**config.mk**
```make
export PLATFORM = asap7
export DESIGN_NAME = mem_txn_driver
export DESIGN_NICKNAME = d
export VERILOG_FILES = /design/src/rtl/mem_txn_driver.sv
export SDC_FILE = /design/constraint.sdc
export NUM_CORES = 1
export LEC_CHECK = 0
export ABC_AREA = 1
export BUFFER_PORTS_ARGS = -buffer_cell BUFx2_ASAP7_75t_R
export CAP_MARGIN = 5
export CORE_MARGIN = 1
export CORE_UTILIZATION = 46
export CORNER = BC
export DETAILED_ROUTE_END_ITERATION = 10
export PLACE_DENSITY = 0.67
export SETUP_SLACK_MARGIN = 40.0
export SLEW_MARGIN = 25
export SYNTH_ARGS = -nofsm -noshare
export SYNTH_HDL_FRONTEND = slang
export SYNTH_SLANG_ARGS = --single-unit
```
**constraint.sdc**
```tcl
# times in ps, capacitances in fF
create_clock -name clk -period 225 [get_ports clk]
set_clock_uncertainty 10 [all_clocks]
set_input_delay 22.5 -clock clk [delete_from_list [all_inputs] [get_ports clk]]
set_output_delay 22.5 -clock clk [all_outputs]
set_load 5 [all_outputs]
```
**src/rtl/mem_txn_driver.sv**
```systemverilog
// Request FIFO feeding a single-outstanding memory sequencer: writes take one
// strobe cycle, reads strobe, capture the returned data, then hold a response.
module mem_txn_driver #(
    parameter int ADDR_W = 5,
    parameter int DATA_W = 8,
    parameter int DEPTH  = 4
) (
    input  logic              clk,
    input  logic              rst_n,
    input  logic              req_valid,
    output logic              req_ready,
    input  logic              req_write,
    input  logic [ADDR_W-1:0] req_addr,
    input  logic [DATA_W-1:0] req_data,
    output logic              rsp_valid,
    input  logic              rsp_ready,
    output logic [ADDR_W-1:0] rsp_addr,
    output logic [DATA_W-1:0] rsp_data,
    output logic [ADDR_W-1:0] mem_addr,
    output logic [DATA_W-1:0] mem_data_in,
    output logic              mem_write,
    output logic              mem_read,
    input  logic [DATA_W-1:0] mem_data_out,
    output logic              busy,
    output logic [7:0]        wr_cnt,
    output logic [7:0]        rd_cnt
);
    localparam int PW = $clog2(DEPTH);

    typedef struct packed {
        logic              write;
        logic [ADDR_W-1:0] addr;
        logic [DATA_W-1:0] data;
    } req_t;

    typedef enum logic [2:0] {IDLE, WR, RD, CAP, RESP} state_t;

    state_t        state, state_nx;
    req_t          fifo [DEPTH];
    req_t          head;
    logic [PW-1:0] wr_ptr, rd_ptr;
    logic [PW:0]   count;
    logic          push, pop;

    assign req_ready = (count < (PW+1)'(DEPTH));
    assign push      = req_valid && req_ready;
    assign pop       = (state == IDLE) && (count != '0);
    assign head      = fifo[rd_ptr];
    assign busy      = (count != '0) || (state != IDLE);
    assign rsp_valid = (state == RESP);

    // Storage carries no reset; occupancy is governed solely by count.
    always_ff @(posedge clk) begin
        if (push) fifo[wr_ptr] <= '{write: req_write, addr: req_addr, data: req_data};
    end

    always_ff @(posedge clk) begin
        if (!rst_n) begin
            wr_ptr <= '0;
            rd_ptr <= '0;
            count  <= '0;
        end else begin
            if (push) wr_ptr <= wr_ptr + 1'b1;
            if (pop)  rd_ptr <= rd_ptr + 1'b1;
            case ({push, pop})
                2'b10:   count <= count + 1'b1;
                2'b01:   count <= count - 1'b1;
                default: count <= count;
            endcase
        end
    end

    always_ff @(posedge clk) begin
        if (!rst_n) state <= IDLE;
        else        state <= state_nx;
    end

    always_comb begin
        state_nx = state;
        case (state)
            IDLE:    if (pop) state_nx = head.write ? WR : RD;
            WR:      state_nx = IDLE;
            RD:      state_nx = CAP;
            CAP:     state_nx = RESP;
            RESP:    if (rsp_ready) state_nx = IDLE;
            default: state_nx = IDLE;
        endcase
    end

    // Strobes are registered copies of the upcoming state, so they are high
    // exactly during WR / RD; mem_addr holds the entry address through CAP.
    always_ff @(posedge clk) begin
        if (!rst_n) begin
            mem_write   <= 1'b0;
            mem_read    <= 1'b0;
            mem_addr    <= '0;
            mem_data_in <= '0;
            rsp_addr    <= '0;
            rsp_data    <= '0;
            wr_cnt      <= '0;
            rd_cnt      <= '0;
        end else begin
            mem_write <= (state_nx == WR);
            mem_read  <= (state_nx == RD);
            if (pop) begin
                mem_addr <= head.addr;
                if (head.write) mem_data_in <= head.data;
            end
            if (state == CAP) begin
                rsp_data <= mem_data_out;
                rsp_addr <= mem_addr;
            end
            if (state == WR)               wr_cnt <= wr_cnt + 8'd1;
            if (state == RESP && rsp_ready) rd_cnt <= rd_cnt + 8'd1;
        end
    end
endmodule

```
Word level (Yosys, flattened, before mapping)
Memory sizes are Yosys's and may differ from the RTL's. A register that Yosys moved wholly into a read port is not among the register bits.
Index checks and enable logic that the tools add are counted.
Widths: inputs -> output; s select.
{"block": "totals", "ff_bits": 54, "ram_bits": 56, "in_bits": 26, "elab_cells": 46, "memories": 1}
{"memory": "fifo", "words": 4, "width": 14, "rd": 1, "rd_ports_with_merged_regs": 1, "write_ports": 1, "line": "39", "rtl": "req_t fifo [DEPTH];"}
{"block": "op_classes", "addsub": 6, "magnitude_cmp": 1, "n_eq_ne": 8, "n_mux": 9, "reduce_logical": 9}
{"op": "$add 8x1->8 const B", "count": 2}
{"op": "$pmux 3 s4", "count": 1}
{"op": "$eq 3x2->1 const B", "count": 3}
{"op": "$eq 3x1->1 const B", "count": 2}
{"op": "$mux 2", "count": 3}
{"op": "$mux 3", "count": 2}
{"op": "$pmux 3 s2", "count": 1}
{"op": "$reduce_bool 3->1", "count": 2}
{"op": "$add 2x1->2 const B", "count": 2}
{"op": "$add 3x1->3 const B", "count": 1}
{"op": "$eq 3x3->1 const B", "count": 1}
{"op": "$logic_and 1x1->1", "count": 3}
{"op": "$logic_not 3->1", "count": 1}
{"op": "$lt 3x3->1 const B", "count": 1}
{"op": "$sub 3x1->3 const B", "count": 1}
{"op": "$eq 2x1->1 const B", "count": 1}
{"op": "$eq 2x2->1 const B", "count": 1}
{"op": "$mux 1", "count": 2}
{"op": "$reduce_and 2->1", "count": 1}
{"op": "$reduce_bool 2->1", "count": 1}
{"op": "$logic_or 1x1->1", "count": 1}

Depth between registers and ports, before layout
Gate-level depths: netlist (run 1).
{"block": "depth", "word_depth": 5, "depth_mapped": 8, "depth_no_buf": 7}

Worst setup path before layout (run 1)
No wires, ideal clock.
{"block": "synth_path", "path_type": "flip-flop to flip-flop", "startpoint": "register count[2]", "endpoint": "memory fifo[2][10] in the netlist's numbering", "setup_time_ps": 15.0, "t_arrival_ps": 171.7, "required_ps": 200.0, "setup_slack_ps": 28.2, "stages_incl_launch_ff": 8, "n_path_buf": 2, "synth_period_minus_slack_ps": 196.8, "cell_sequence": "DFFHQNx1 -> AND2x4 -> INVx3 -> OR3x1 -> BUFx6f -> BUFx6f -> NAND2x1 -> OA21x2"}
{"block": "synth_via", "elab_chain_cells": 4}
{"item": "start: declaration", "line": "42", "rtl": "logic [PW:0] count;"}
{"item": "start signal: assignment", "line": "66", "rtl": "2'b10: count <= count + 1'b1;"}
{"item": "start signal: assignment", "line": "67", "rtl": "2'b01: count <= count - 1'b1;"}
{"item": "start signal: assignment", "line": "68", "rtl": "default: count <= count;"}
{"item": "$lt 3x3->1", "line": "45", "rtl": "assign req_ready = (count < (PW+1)'(DEPTH));"}
{"item": "$logic_and 1x1->1", "line": "46", "rtl": "assign push = req_valid && req_ready;"}
{"item": "$mux 1", "line": "54", "rtl": "if (push) fifo[wr_ptr] <= '{write: req_write, addr: req_addr, data: req_data};"}
{"item": "$mux 1 (implied by the code)", "line": "54"}
{"item": "end: declaration", "line": "39"}
Every way passes these cells.

Final worst setup path (run 1)
{"block": "layout_path", "startpoint": "register count[1]", "endpoint": "output busy"}
{"block": "layout_via", "elab_chain_cells": 2}
{"item": "$reduce_bool 3->1", "line": "49", "rtl": "assign busy = (count != '0) || (state != IDLE);"}
{"item": "$logic_or 1x1->1", "line": "49"}
{"item": "end: declaration", "line": "24", "rtl": "output logic busy,"}
Every way passes these cells.

==> impl_metrics.tcl, run 1 <==
set metrics [dict create \
    max_cap_violations 0 \
    place_hpwl_um 858.2 \
    ant_nets 0 \
    start_util_pct 46.89 \
    core-area_sq_um 155.6 \
    fmax_mhz 5235 \
    first_pass_iters 3 \
    synth_top_area_cell "DFFHQNx1" \
    drt_iter0_drc 34 \
    synth_nets 574 \
    finalMaxSlewViolations 0 \
    cts_sinks 112 \
    place_ws_ps 27.62 \
    r2r-start "count[2]" \
    setup_viol 0 \
    clock_latency_ps 50 \
    gr-total-overflow 0 \
    cp-end-kind "primary output" \
    n_antenna_cell 0 \
    routed_wl_mm 1.416 \
    area_growth_syn_to_layout_pct 22.04 \
    slew_headroom_pct 70.77 \
    grt_pass1_vias 4867 \
    portBuffers 72 \
    yosysWarnings 1 \
    fin_crit_ps 191.0 \
    grt_max_degree 30 \
    netlist_instances 548 \
    grt_usage_pct 7.943 \
    die_h_um 14.59 \
    via_per_inst 6.431 \
    total_power_mw 3.242 \
    arrival_ps 159 \
    syn_area_per_cell_sq_um 0.1331 \
    hp-start "req_data[4]" \
    gp_congestion 0.5366 \
    worstSetupStartpoint "count[1]" \
    cts_tree "built" \
    fin_util_pct 57.22 \
    holdPathStages 4 \
    dieArea_sq_um 213.0 \
    clockBufferDepth 2 \
    worstSetupPathType "register to primary output" \
    layout-drive-gt1-share_pct 44.71 \
    synth_seq_cells 112 \
    synthFlopType "DFFHQNx1" \
    min_period_over_period_pct 84.90 \
    cts_root_buf "BUFx4" \
    pin_count 73 \
    drc_errors 0 \
    worstPathMaxFanout 2 \
    final.setup.tns_ps 0 \
    syn_area_sq_um 72.96 \
    clk_pin_slew_ps 24 \
    cts_made_buffers 9 \
    wl_per_cell_um 1.788 \
    hold_violations 0 \
    cts_htree_levels 3 \
    synth-async-reset-ratio_pct 0 \
    reg2reg_depth 7 \
    peakVddDrop_mv 7.881 \
    via_count 5093 \
    yosysMostFrequentCell "DFFHQNx1" \
    fin_nets 721 \
    worst_slew_pin_slew_ps 93.55 \
    ys_top_cells_by_area "DFFHQNx1 45%, NAND2x1 12%, OA21x2 9.8%" \
    rsz0062_at_grt "true" \
    worst_ep_required_time_ps 193 \
    ys_seq_area_share_pct 44.76 \
    status "completed" \
    die_x_um 14.59 \
    rows 46 \
    start_kind "register" \
    timing.final.ws_setup_ps 33.98 \
    p_leak_nw 57.23 \
    p_per_area_nw_per_um2 36410 \
    hp-class "primary input to register" \
    synth_common_cells "112 x DFFHQNx1, 96 x NAND2x1, 70 x OA21x2" \
    grt_pass1_wl_mm 2.210 \
    ys_types 35 \
    synth_top_area_share_pct 44.76 \
]
[through the flow]
stage / std cells / area, sq um / hold WS [ps]
2_1_floorplan: 548 / 73.40 / 18.07
3_3_place_gp: 693 / 79.10 / 26.50
3_5_place_dp: 693 / 79.10 / 26.35
4_1_cts: 773 / 86.58 / 0.3741
5_1_grt: 792 / 89.04 / 0.1549
6_report: 792 / 89.04 / 2.081
[critical path: stages, from the launching register on]
cell and delay [ps]:
DFFHQNx1 43, AND2x4 18, INVx3 5, OR4x1 24
BUFx3 18
[kinds of logic (layout without fill, tap and decap cells)]
group / Yosys count / in the layout / share of synthesized area, %
buffers and inverters: 91 / 240 / 8.054
flip-flops: 112 / 112 / 44.76
XOR/XNOR: 4 / 4 / 0.8993
AO/OA/AOI/OAI: 181 / 181 / 25.38
AND/OR/NAND/NOR: 160 / 163 / 20.90
[report_power, final]
part	internal [mW]	leakage [nW]	switching, mW	total, mW
combinational	0.693	37.9	0.722	1.42
sequential	1.15	17.3	0.162	1.31
clock	0.265	2.05	0.250	0.515
[registers in the layout, indices dropped and copies added (netlist names), named ones only]
| signal | cells |
|---|---|
| wr_cnt | 8 |
| rd_ptr | 2 |
| rsp_data | 8 |
| mem_read | 1 |
| mem_write | 1 |
| wr_ptr | 2 |
| mem_data_in | 8 |
| rd_cnt | 8 |
| fifo | 56 |
| rsp_addr | 5 |
| count | 3 |
| mem_addr | 5 |
| state | 3 |
[area by class of cell]
cell class                 instances  area [sq um]
clock buffer                      14         2.216
clock inverter                     2        0.1458
fill                             809         66.56
inverter                          63         2.931
multi-input combinational        348         35.34
sequential                       112         32.72
tap                               92         2.683
timing repair buffer             161         13.01
[worst paths after layout]
path              slack (ps)        endpoint
setup / recovery          34            busy
setup reg to reg          35      fifo[2][4]
hold reg to reg           27  mem_data_in[2]
hold / removal             2      fifo[1][4]
[routing by layer]
| metal | routed length, um | share of wire [%] | track usage (%) | vias up |
|---|---|---|---|---|
| M1 | - | - | - | 2074 |
| M2 | 555 | 39 | 17.52 | 2743 |
| M3 | 715 | 50 | 16.48 | 229 |
| M4 | 105 | 7.4 | 1.982 | 47 |
| M5 | 40 | 2.8 | 2.553 | 0 |
| M6 | 0 | 0 | 0 | 0 |
| M7 | 0 | 0 | 0 | - |
[timing repair]
| item | 4_1_cts | 5_1_grt |
|---|---|---|
| setup endpoints to repair | 19 | 75 |
| hold buffers | 48 | 4 |
| resized for setup | 10 | 23 |
| gates cloned | 1 | 6 |
| pin swaps | 4 | 9 |
| setup buffers | 15 | 9 |
| endpoints found under the hold margin | 70 | 13 |
[layout by cell type, fill, tap and decap left out, types with 3 or more instances in the layout]
cell / n
OA211x2: 13
NAND2x2: 16
INVx1: 54
AND3x1: 12
DFFHQNx1: 108
NOR2x1: 20
BUFx4f: 4
AO21x1: 63
AOI21x1: 16
BUFx4: 11
BUFx2: 123
XOR2x2: 3
NAND2x1: 89
INVx3: 3
OR2x2: 3
BUFx3: 26
AND2x2: 7
OA21x2: 70
OAI21x1: 15
BUFx6f: 6
DFFHQNx2: 4
INVx2: 7
No activity file was read; power rests on OpenSTA's default activity.
==> inputs of run 2 (changes only) <==
--- a/config.mk
+++ b/config.mk
@@ -12,7 +12,7 @@
 export CORE_UTILIZATION = 46
 export CORNER = BC
 export DETAILED_ROUTE_END_ITERATION = 10
-export PLACE_DENSITY = 0.67
+export PLACE_DENSITY = 0.7
 export SETUP_SLACK_MARGIN = 40.0
 export SLEW_MARGIN = 25
 export SYNTH_ARGS = -nofsm -noshare
==> constraint.sdc (replaced) <==
# times in ps, capacitances in fF
create_clock -name clk -period 170 [get_ports clk]
set_clock_uncertainty 10 [all_clocks]
set_input_delay 17 -clock clk [delete_from_list [all_inputs] [get_ports clk]]
set_output_delay 17 -clock clk [all_outputs]
set_load 5 [all_outputs]
==> impl_metrics.tcl, run 2 (synthesized netlist as in run 1, its figures left out) <==
set metrics [dict create \
    peakVddDrop_mv 11.07 \
    hold_violations 0 \
    fin_crit_ps 201.9 \
    ant_nets 0 \
    portBuffers 72 \
    violations "setup timing" \
    worst_slew_pin_slew_ps 89.61 \
    cts_sinks 112 \
    arrival_ps 175 \
    fmax_mhz 4953 \
    p_leak_nw 82.39 \
    area_growth_syn_to_layout_pct 47.64 \
    path_cells "AND2x4 -> BUFx6f -> INVx3 -> OR4x2 -> BUFx6f" \
    hp-class "primary input to register" \
    via_per_inst 6.093 \
    post-place-cells 737 \
    gr-total-overflow 0 \
    n_antenna_cell 0 \
    cp-end-kind "primary output" \
    drc_errors 0 \
    routed_wl_mm 1.590 \
    crit_path_frequent_cell "BUFx6f" \
    gp_congestion 0.5589 \
    clock_latency_ps 50 \
    worstPathMaxFanout 2 \
    switching_share_pct 34.82 \
    largest_register_ffs 56 \
    rsz0062_at_grt "true" \
    rows 46 \
    worstSetupPathType "register to primary output" \
    switchingPower_mw 1.710 \
    die_h_um 14.59 \
    clk_pin_slew_ps 23 \
    cts_root_buf "BUFx4" \
    fillCellCount 675 \
    first_pass_iters 3 \
    combPwrFrac_pct 51.9 \
    critPathMaxStageDelay_ps 46 \
    fin_nets 860 \
    p_per_area_nw_per_um2 45600 \
    final_cell_mix "141 x BUFx3, 106 x DFFHQNx1, 100 x BUFx2" \
    p_int_mw 3.201 \
    start_util_pct 46.89 \
    wl_per_cell_um 1.708 \
    final_common_cell "BUFx3" \
    dieArea_sq_um 213.0 \
    grt_pass1_vias 5555 \
    p_seq_share_pct 36.1 \
    drt_iter0_drc 134 \
    final_cells 931 \
    via_count 5673 \
    top_register "fifo" \
    place_ws_ps -3.436 \
    total_power_mw 4.912 \
    core-area_sq_um 155.6 \
    cts_tree "built" \
    setup_viol 109 \
    slew_headroom_pct 72.00 \
    max_cap_violations 0 \
    cts_htree_levels 3 \
    min_period_over_period_pct 118.8 \
    place_hpwl_um 937.1 \
    finalMaxSlewViolations 0 \
    status "finished with violations" \
    critPathSlowestCell "DFFHQNx2" \
    worst_ep_required_time_ps 143 \
    grt_pass1_wl_mm 2.497 \
    pin_count 73 \
    power_frac_clock_pct 12.0 \
    die_x_um 14.59 \
    timing.final.ws_setup_ps -31.88 \
    fin_util_pct 69.23 \
    clockBufferDepth 2 \
    start_kind "register" \
    grt_max_degree 27 \
    grt_usage_pct 9.036 \
    layout-drive-gt1-share_pct 62.57 \
    cts_made_buffers 9 \
]
-- run 2: cell count changes in the layout (fill, tap and decap cells not counted), sizes merged --
cell,change
BUF,+139
INV,+3
NAND2,-3
-- run 2: per-layer routing --
| metal | wire length [um] | track usage [%] | up-vias |
|---|---|---|---|
| M1 | - | - | 2348 |
| M2 | 563 | 18.33 | 3025 |
| M3 | 875 | 20.42 | 253 |
| M4 | 112 | 2.150 | 47 |
| M5 | 39 | 2.572 | 0 |
| M6 | 0 | 0 | 0 |
| M7 | 0 | 0 | - |
-- run 2: area by class of cell --
class / instances / area (sq um) / share of cell area [%]
Multi-Input combinational cell: 345 / 38.24 / 35.50
Sequential cell: 112 / 32.75 / 30.40
Timing Repair Buffer: 303 / 28.75 / 26.69
Inverter: 63 / 3.383 / 3.140
Tap cell: 92 / 2.683 / 2.491
Clock buffer: 11 / 1.473 / 1.367
Clock inverter: 5 / 0.4374 / 0.4061
-- run 2: per-stage QoR --
stage / hold WS (ps) / TNS, ps / instance area (sq um)
floorplan: 12.12 / -549.1 / 74.33
global placement: 26.37 / -4.384 / 84.21
detailed placement: 26.12 / -17.93 / 84.21
CTS: 0.3080 / -430.2 / 102.4
global route: 0.9927 / -1624 / 107.7
finish: 4.131 / -1184 / 107.7
-- run 2: worst paths after layout --
path / endpoint / cells after the start / slack [ps] / start
setup / recovery: busy / 5 / -32 / count[0]
hold / removal: rd_cnt[0] / 5 / 4 / rsp_ready
setup reg to reg: count[0] / 9 / -21 / count[0]
hold reg to reg: fifo[3][3] / 2 / 35 / fifo[3][3]
-- run 2: worst max-delay path: cells and delay by family (launching register included) --
kind,cells,cell delay (ps)
AND/OR/NAND/NOR,2,45
flip-flops,1,45
buffers and inverters,3,32
-- run 2: repair_timing --
| action | in CTS | in global routing |
|---|---|---|
| hold buffers | 72 | 0 |
| pin swaps | 28 | 22 |
| hold endpoints to repair | 70 | 0 |
| cloned | 11 | 1 |
| gates resized for setup | 156 | 53 |
| setup buffers | 67 | 27 |
| setup endpoints to repair | 158 | 159 |
-- run 2: power groups by stage --
| stage | sequential, mW | combinational (mW) | clock, mW |
|---|---|---|---|
| after floorplan | 1.77 | 1.55 | 0 |
| after global placement | 1.77 | 1.88 | 0 |
| after detailed placement | 1.77 | 1.89 | 0 |
| after CTS | 1.73 | 2.36 | 0.593 |
| after global routing | 1.79 | 2.64 | 0.622 |
| final | 1.77 | 2.55 | 0.588 |
==> inputs of run 3 (changes only) <==
--- a/config.mk
+++ b/config.mk
@@ -5,7 +5,6 @@
 export SDC_FILE = /design/constraint.sdc
 export NUM_CORES = 1
 export LEC_CHECK = 0
-export ABC_AREA = 1
 export BUFFER_PORTS_ARGS = -buffer_cell BUFx2_ASAP7_75t_R
 export CAP_MARGIN = 5
 export CORE_MARGIN = 1
@@ -13,6 +12,7 @@
 export CORNER = BC
 export DETAILED_ROUTE_END_ITERATION = 10
 export PLACE_DENSITY = 0.7
+export REMOVE_ABC_BUFFERS = 1
 export SETUP_SLACK_MARGIN = 40.0
 export SLEW_MARGIN = 25
 export SYNTH_ARGS = -nofsm -noshare
==> impl_metrics.tcl, run 3 <==
set metrics [dict create \
    place_hpwl_um 874.7 \
    synth_seq_cells 112 \
    fin_util_pct 66.35 \
    grt_pass1_vias 5322 \
    largest_register_ffs 56 \
    finalMaxSlewViolations 0 \
    final_common_cell "BUFx3" \
    cts_htree_levels 3 \
    syn_area_per_cell_sq_um 0.1272 \
    gp_congestion 0.5395 \
    gr-total-overflow 0 \
    wl_m3_um 814 \
    status "finished with violations" \
    final_cells 891 \
    yosysMostFrequentCell "DFFHQNx1" \
    portBuffers 72 \
    dieArea_sq_um 204.1 \
    ant_nets 0 \
    peakVddDrop_mv 11.77 \
    syn_area_sq_um 69.43 \
    via_count 5445 \
    arrival_ps 234 \
    path_cells "BUFx3 -> OR5x1 -> BUFx3 -> OR3x1 -> XNOR2x2 -> AND2x2" \
    setup_viol 77 \
    core-area_sq_um 148.9 \
    via_per_inst 6.111 \
    path_buf_inv 2 \
    worstSetupPathType "register to register" \
    netlist_instances 546 \
    slew_headroom_pct 88.10 \
    top_layer "M5" \
    fin_nets 822 \
    drt_iter0_drc 82 \
    top_register "fifo" \
    synth_top_area_share_pct 47.04 \
    final_cell_mix "123 x BUFx3, 109 x DFFHQNx1, 105 x BUFx2" \
    routed_wl_mm 1.521 \
    yosysWarnings 1 \
    synth_common_cells "112 x DFFHQNx1, 81 x INVx1, 62 x NAND2x1" \
    drc_errors 0 \
    start_kind "register" \
    grt_max_degree 22 \
    clock_latency_ps 50 \
    die_x_um 14.29 \
    worst_ep_required_time_ps 203 \
    fmax_mhz 4986 \
    post-place-cells 726 \
    clockBufferDepth 2 \
    die_h_um 14.29 \
    p_leak_nw 74.28 \
    hold_violations 0 \
    fillCellCount 719 \
    grt_pass1_wl_mm 2.450 \
    max_cap_violations 0 \
    cp-end-kind "register" \
    final.setup.tns_ps -884.8 \
    grt_usage_pct 9.160 \
    p_per_area_nw_per_um2 40620 \
    min_period_over_period_pct 118.0 \
    crit_path_frequent_cell "BUFx3" \
    cts_tree "built" \
    hp-class "primary input to register" \
    critPathMaxStageDelay_ps 45 \
    fin_crit_ps 200.6 \
    wl_m4_um 112 \
    start_util_pct 46.62 \
    worstPathMaxFanout 6 \
    critPathTopFamily "simple AND/OR/NAND/NOR gates" \
    worst_slew_pin_slew_ps 38.09 \
    rows 45 \
    pin_count 73 \
    synth-async-reset-ratio_pct 0 \
    area_growth_syn_to_layout_pct 42.34 \
    total_power_mw 4.015 \
    synthFlopType "DFFHQNx1" \
    ys_seq_area_share_pct 47.04 \
    cts_root_buf "BUFx4" \
    cts_sinks 112 \
    place_ws_ps -34.19 \
    clk_pin_slew_ps 23 \
    wl_m2_um 566 \
    n_antenna_cell 0 \
    ys_types 27 \
    cts_made_buffers 9 \
    synth_top_area_cell "DFFHQNx1" \
    first_pass_iters 4 \
    rsz0062_at_grt "true" \
    timing.final.ws_setup_ps -30.56 \
    violations "setup timing" \
    ys_top_cells_by_area "DFFHQNx1 47%, OA211x2 7.9%, NAND2x1 7.8%" \
    layout-drive-gt1-share_pct 53.68 \
    wl_per_cell_um 1.707 \
    critPathSlowestCell "DFFHQNx2" \
]
-- run 3: cell types whose count changed in the layout (fill, tap and decap cells not counted), moves of 14 or more --
cell,delta
NOR2x2,+30
NAND2x1,+18
OA211x2,+34
BUFx3,-18
OR3x1,+24
INVx1,+35
AOI21x1,-14
BUFx6f,-17
AND2x2,+15
OA21x2,-67
NAND2x2,-56
-- run 3: where the power goes --
| group | internal (mW) | switching [mW] |
|---|---|---|
| combinational | 1.01 | 0.781 |
| clock | 0.253 | 0.338 |
| sequential | 1.44 | 0.194 |
| total | 2.70 | 1.31 |
-- run 3: worst paths after layout --
| kind | cells past startpoint | startpoint | endpoint | slack, ps |
|---|---|---|---|---|
| min reg2reg | 2 | fifo[2][5] | fifo[2][5] | 34 |
| max | 6 | state[2] | rd_cnt[4] | -31 |
| max reg2reg | 6 | state[2] | rd_cnt[4] | -31 |
| min | 4 | rst_n | wr_cnt[7] | 4 |
-- run 3: logic make-up (layout without fill, tap and decap cells) --
family,count (synthesis),after routing,share of synthesized area (%)
AND/OR/NAND/NOR,199,199,25.77
AO/OA/AOI/OAI,114,114,16.69
XOR/XNOR,8,8,1.869
buffers and inverters,113,368,8.631
flip-flops,112,112,47.04
-- run 3: stage by stage --
step           hold WS (ps)  cell area [sq um]
2_1_floorplan         6.462              66.98
3_3_place_gp          26.16              80.22
3_5_place_dp          26.62              80.22
4_1_cts               2.454              95.72
5_1_grt               2.400              98.82
6_report              3.665              98.82
-- run 3: what timing repair did --
item                                    4_1_cts  5_1_grt
endpoints found under the setup margin      159      159
endpoints found under the hold margin        79        0
resized for setup                           118       35
gates cloned                                  9        0
hold buffers                                 73        0
setup buffers                                53       14
pin swaps                                    34        9
-- run 3: layout make-up --
cell class / count / area, sq um / share of cell area (%)
clock buffer: 14 / 1.691 / 1.711
clock inverter: 2 / 0.2187 / 0.2213
timing repair buffer: 271 / 24.73 / 25.02
tap: 90 / 2.624 / 2.656
multi-input combinational: 321 / 33.15 / 33.55
sequential: 112 / 32.70 / 33.09
inverter: 81 / 3.703 / 3.747
-- run 3: worst reg2reg max path, stage delays in order (launching register included) --
cell and delay [ps]:
DFFHQNx2 45, BUFx3 19, OR5x1 39, BUFx3 17, OR3x1 26, XNOR2x2 24, AND2x2 14
-- run 3: per-layer routing --
metal  track usage [%]  vias up
M7                   0        -
M3               20.14      251
M5               1.833        0
M6                   0        0
M1                   -     2259
M2               19.08     2903
M4               3.021       32
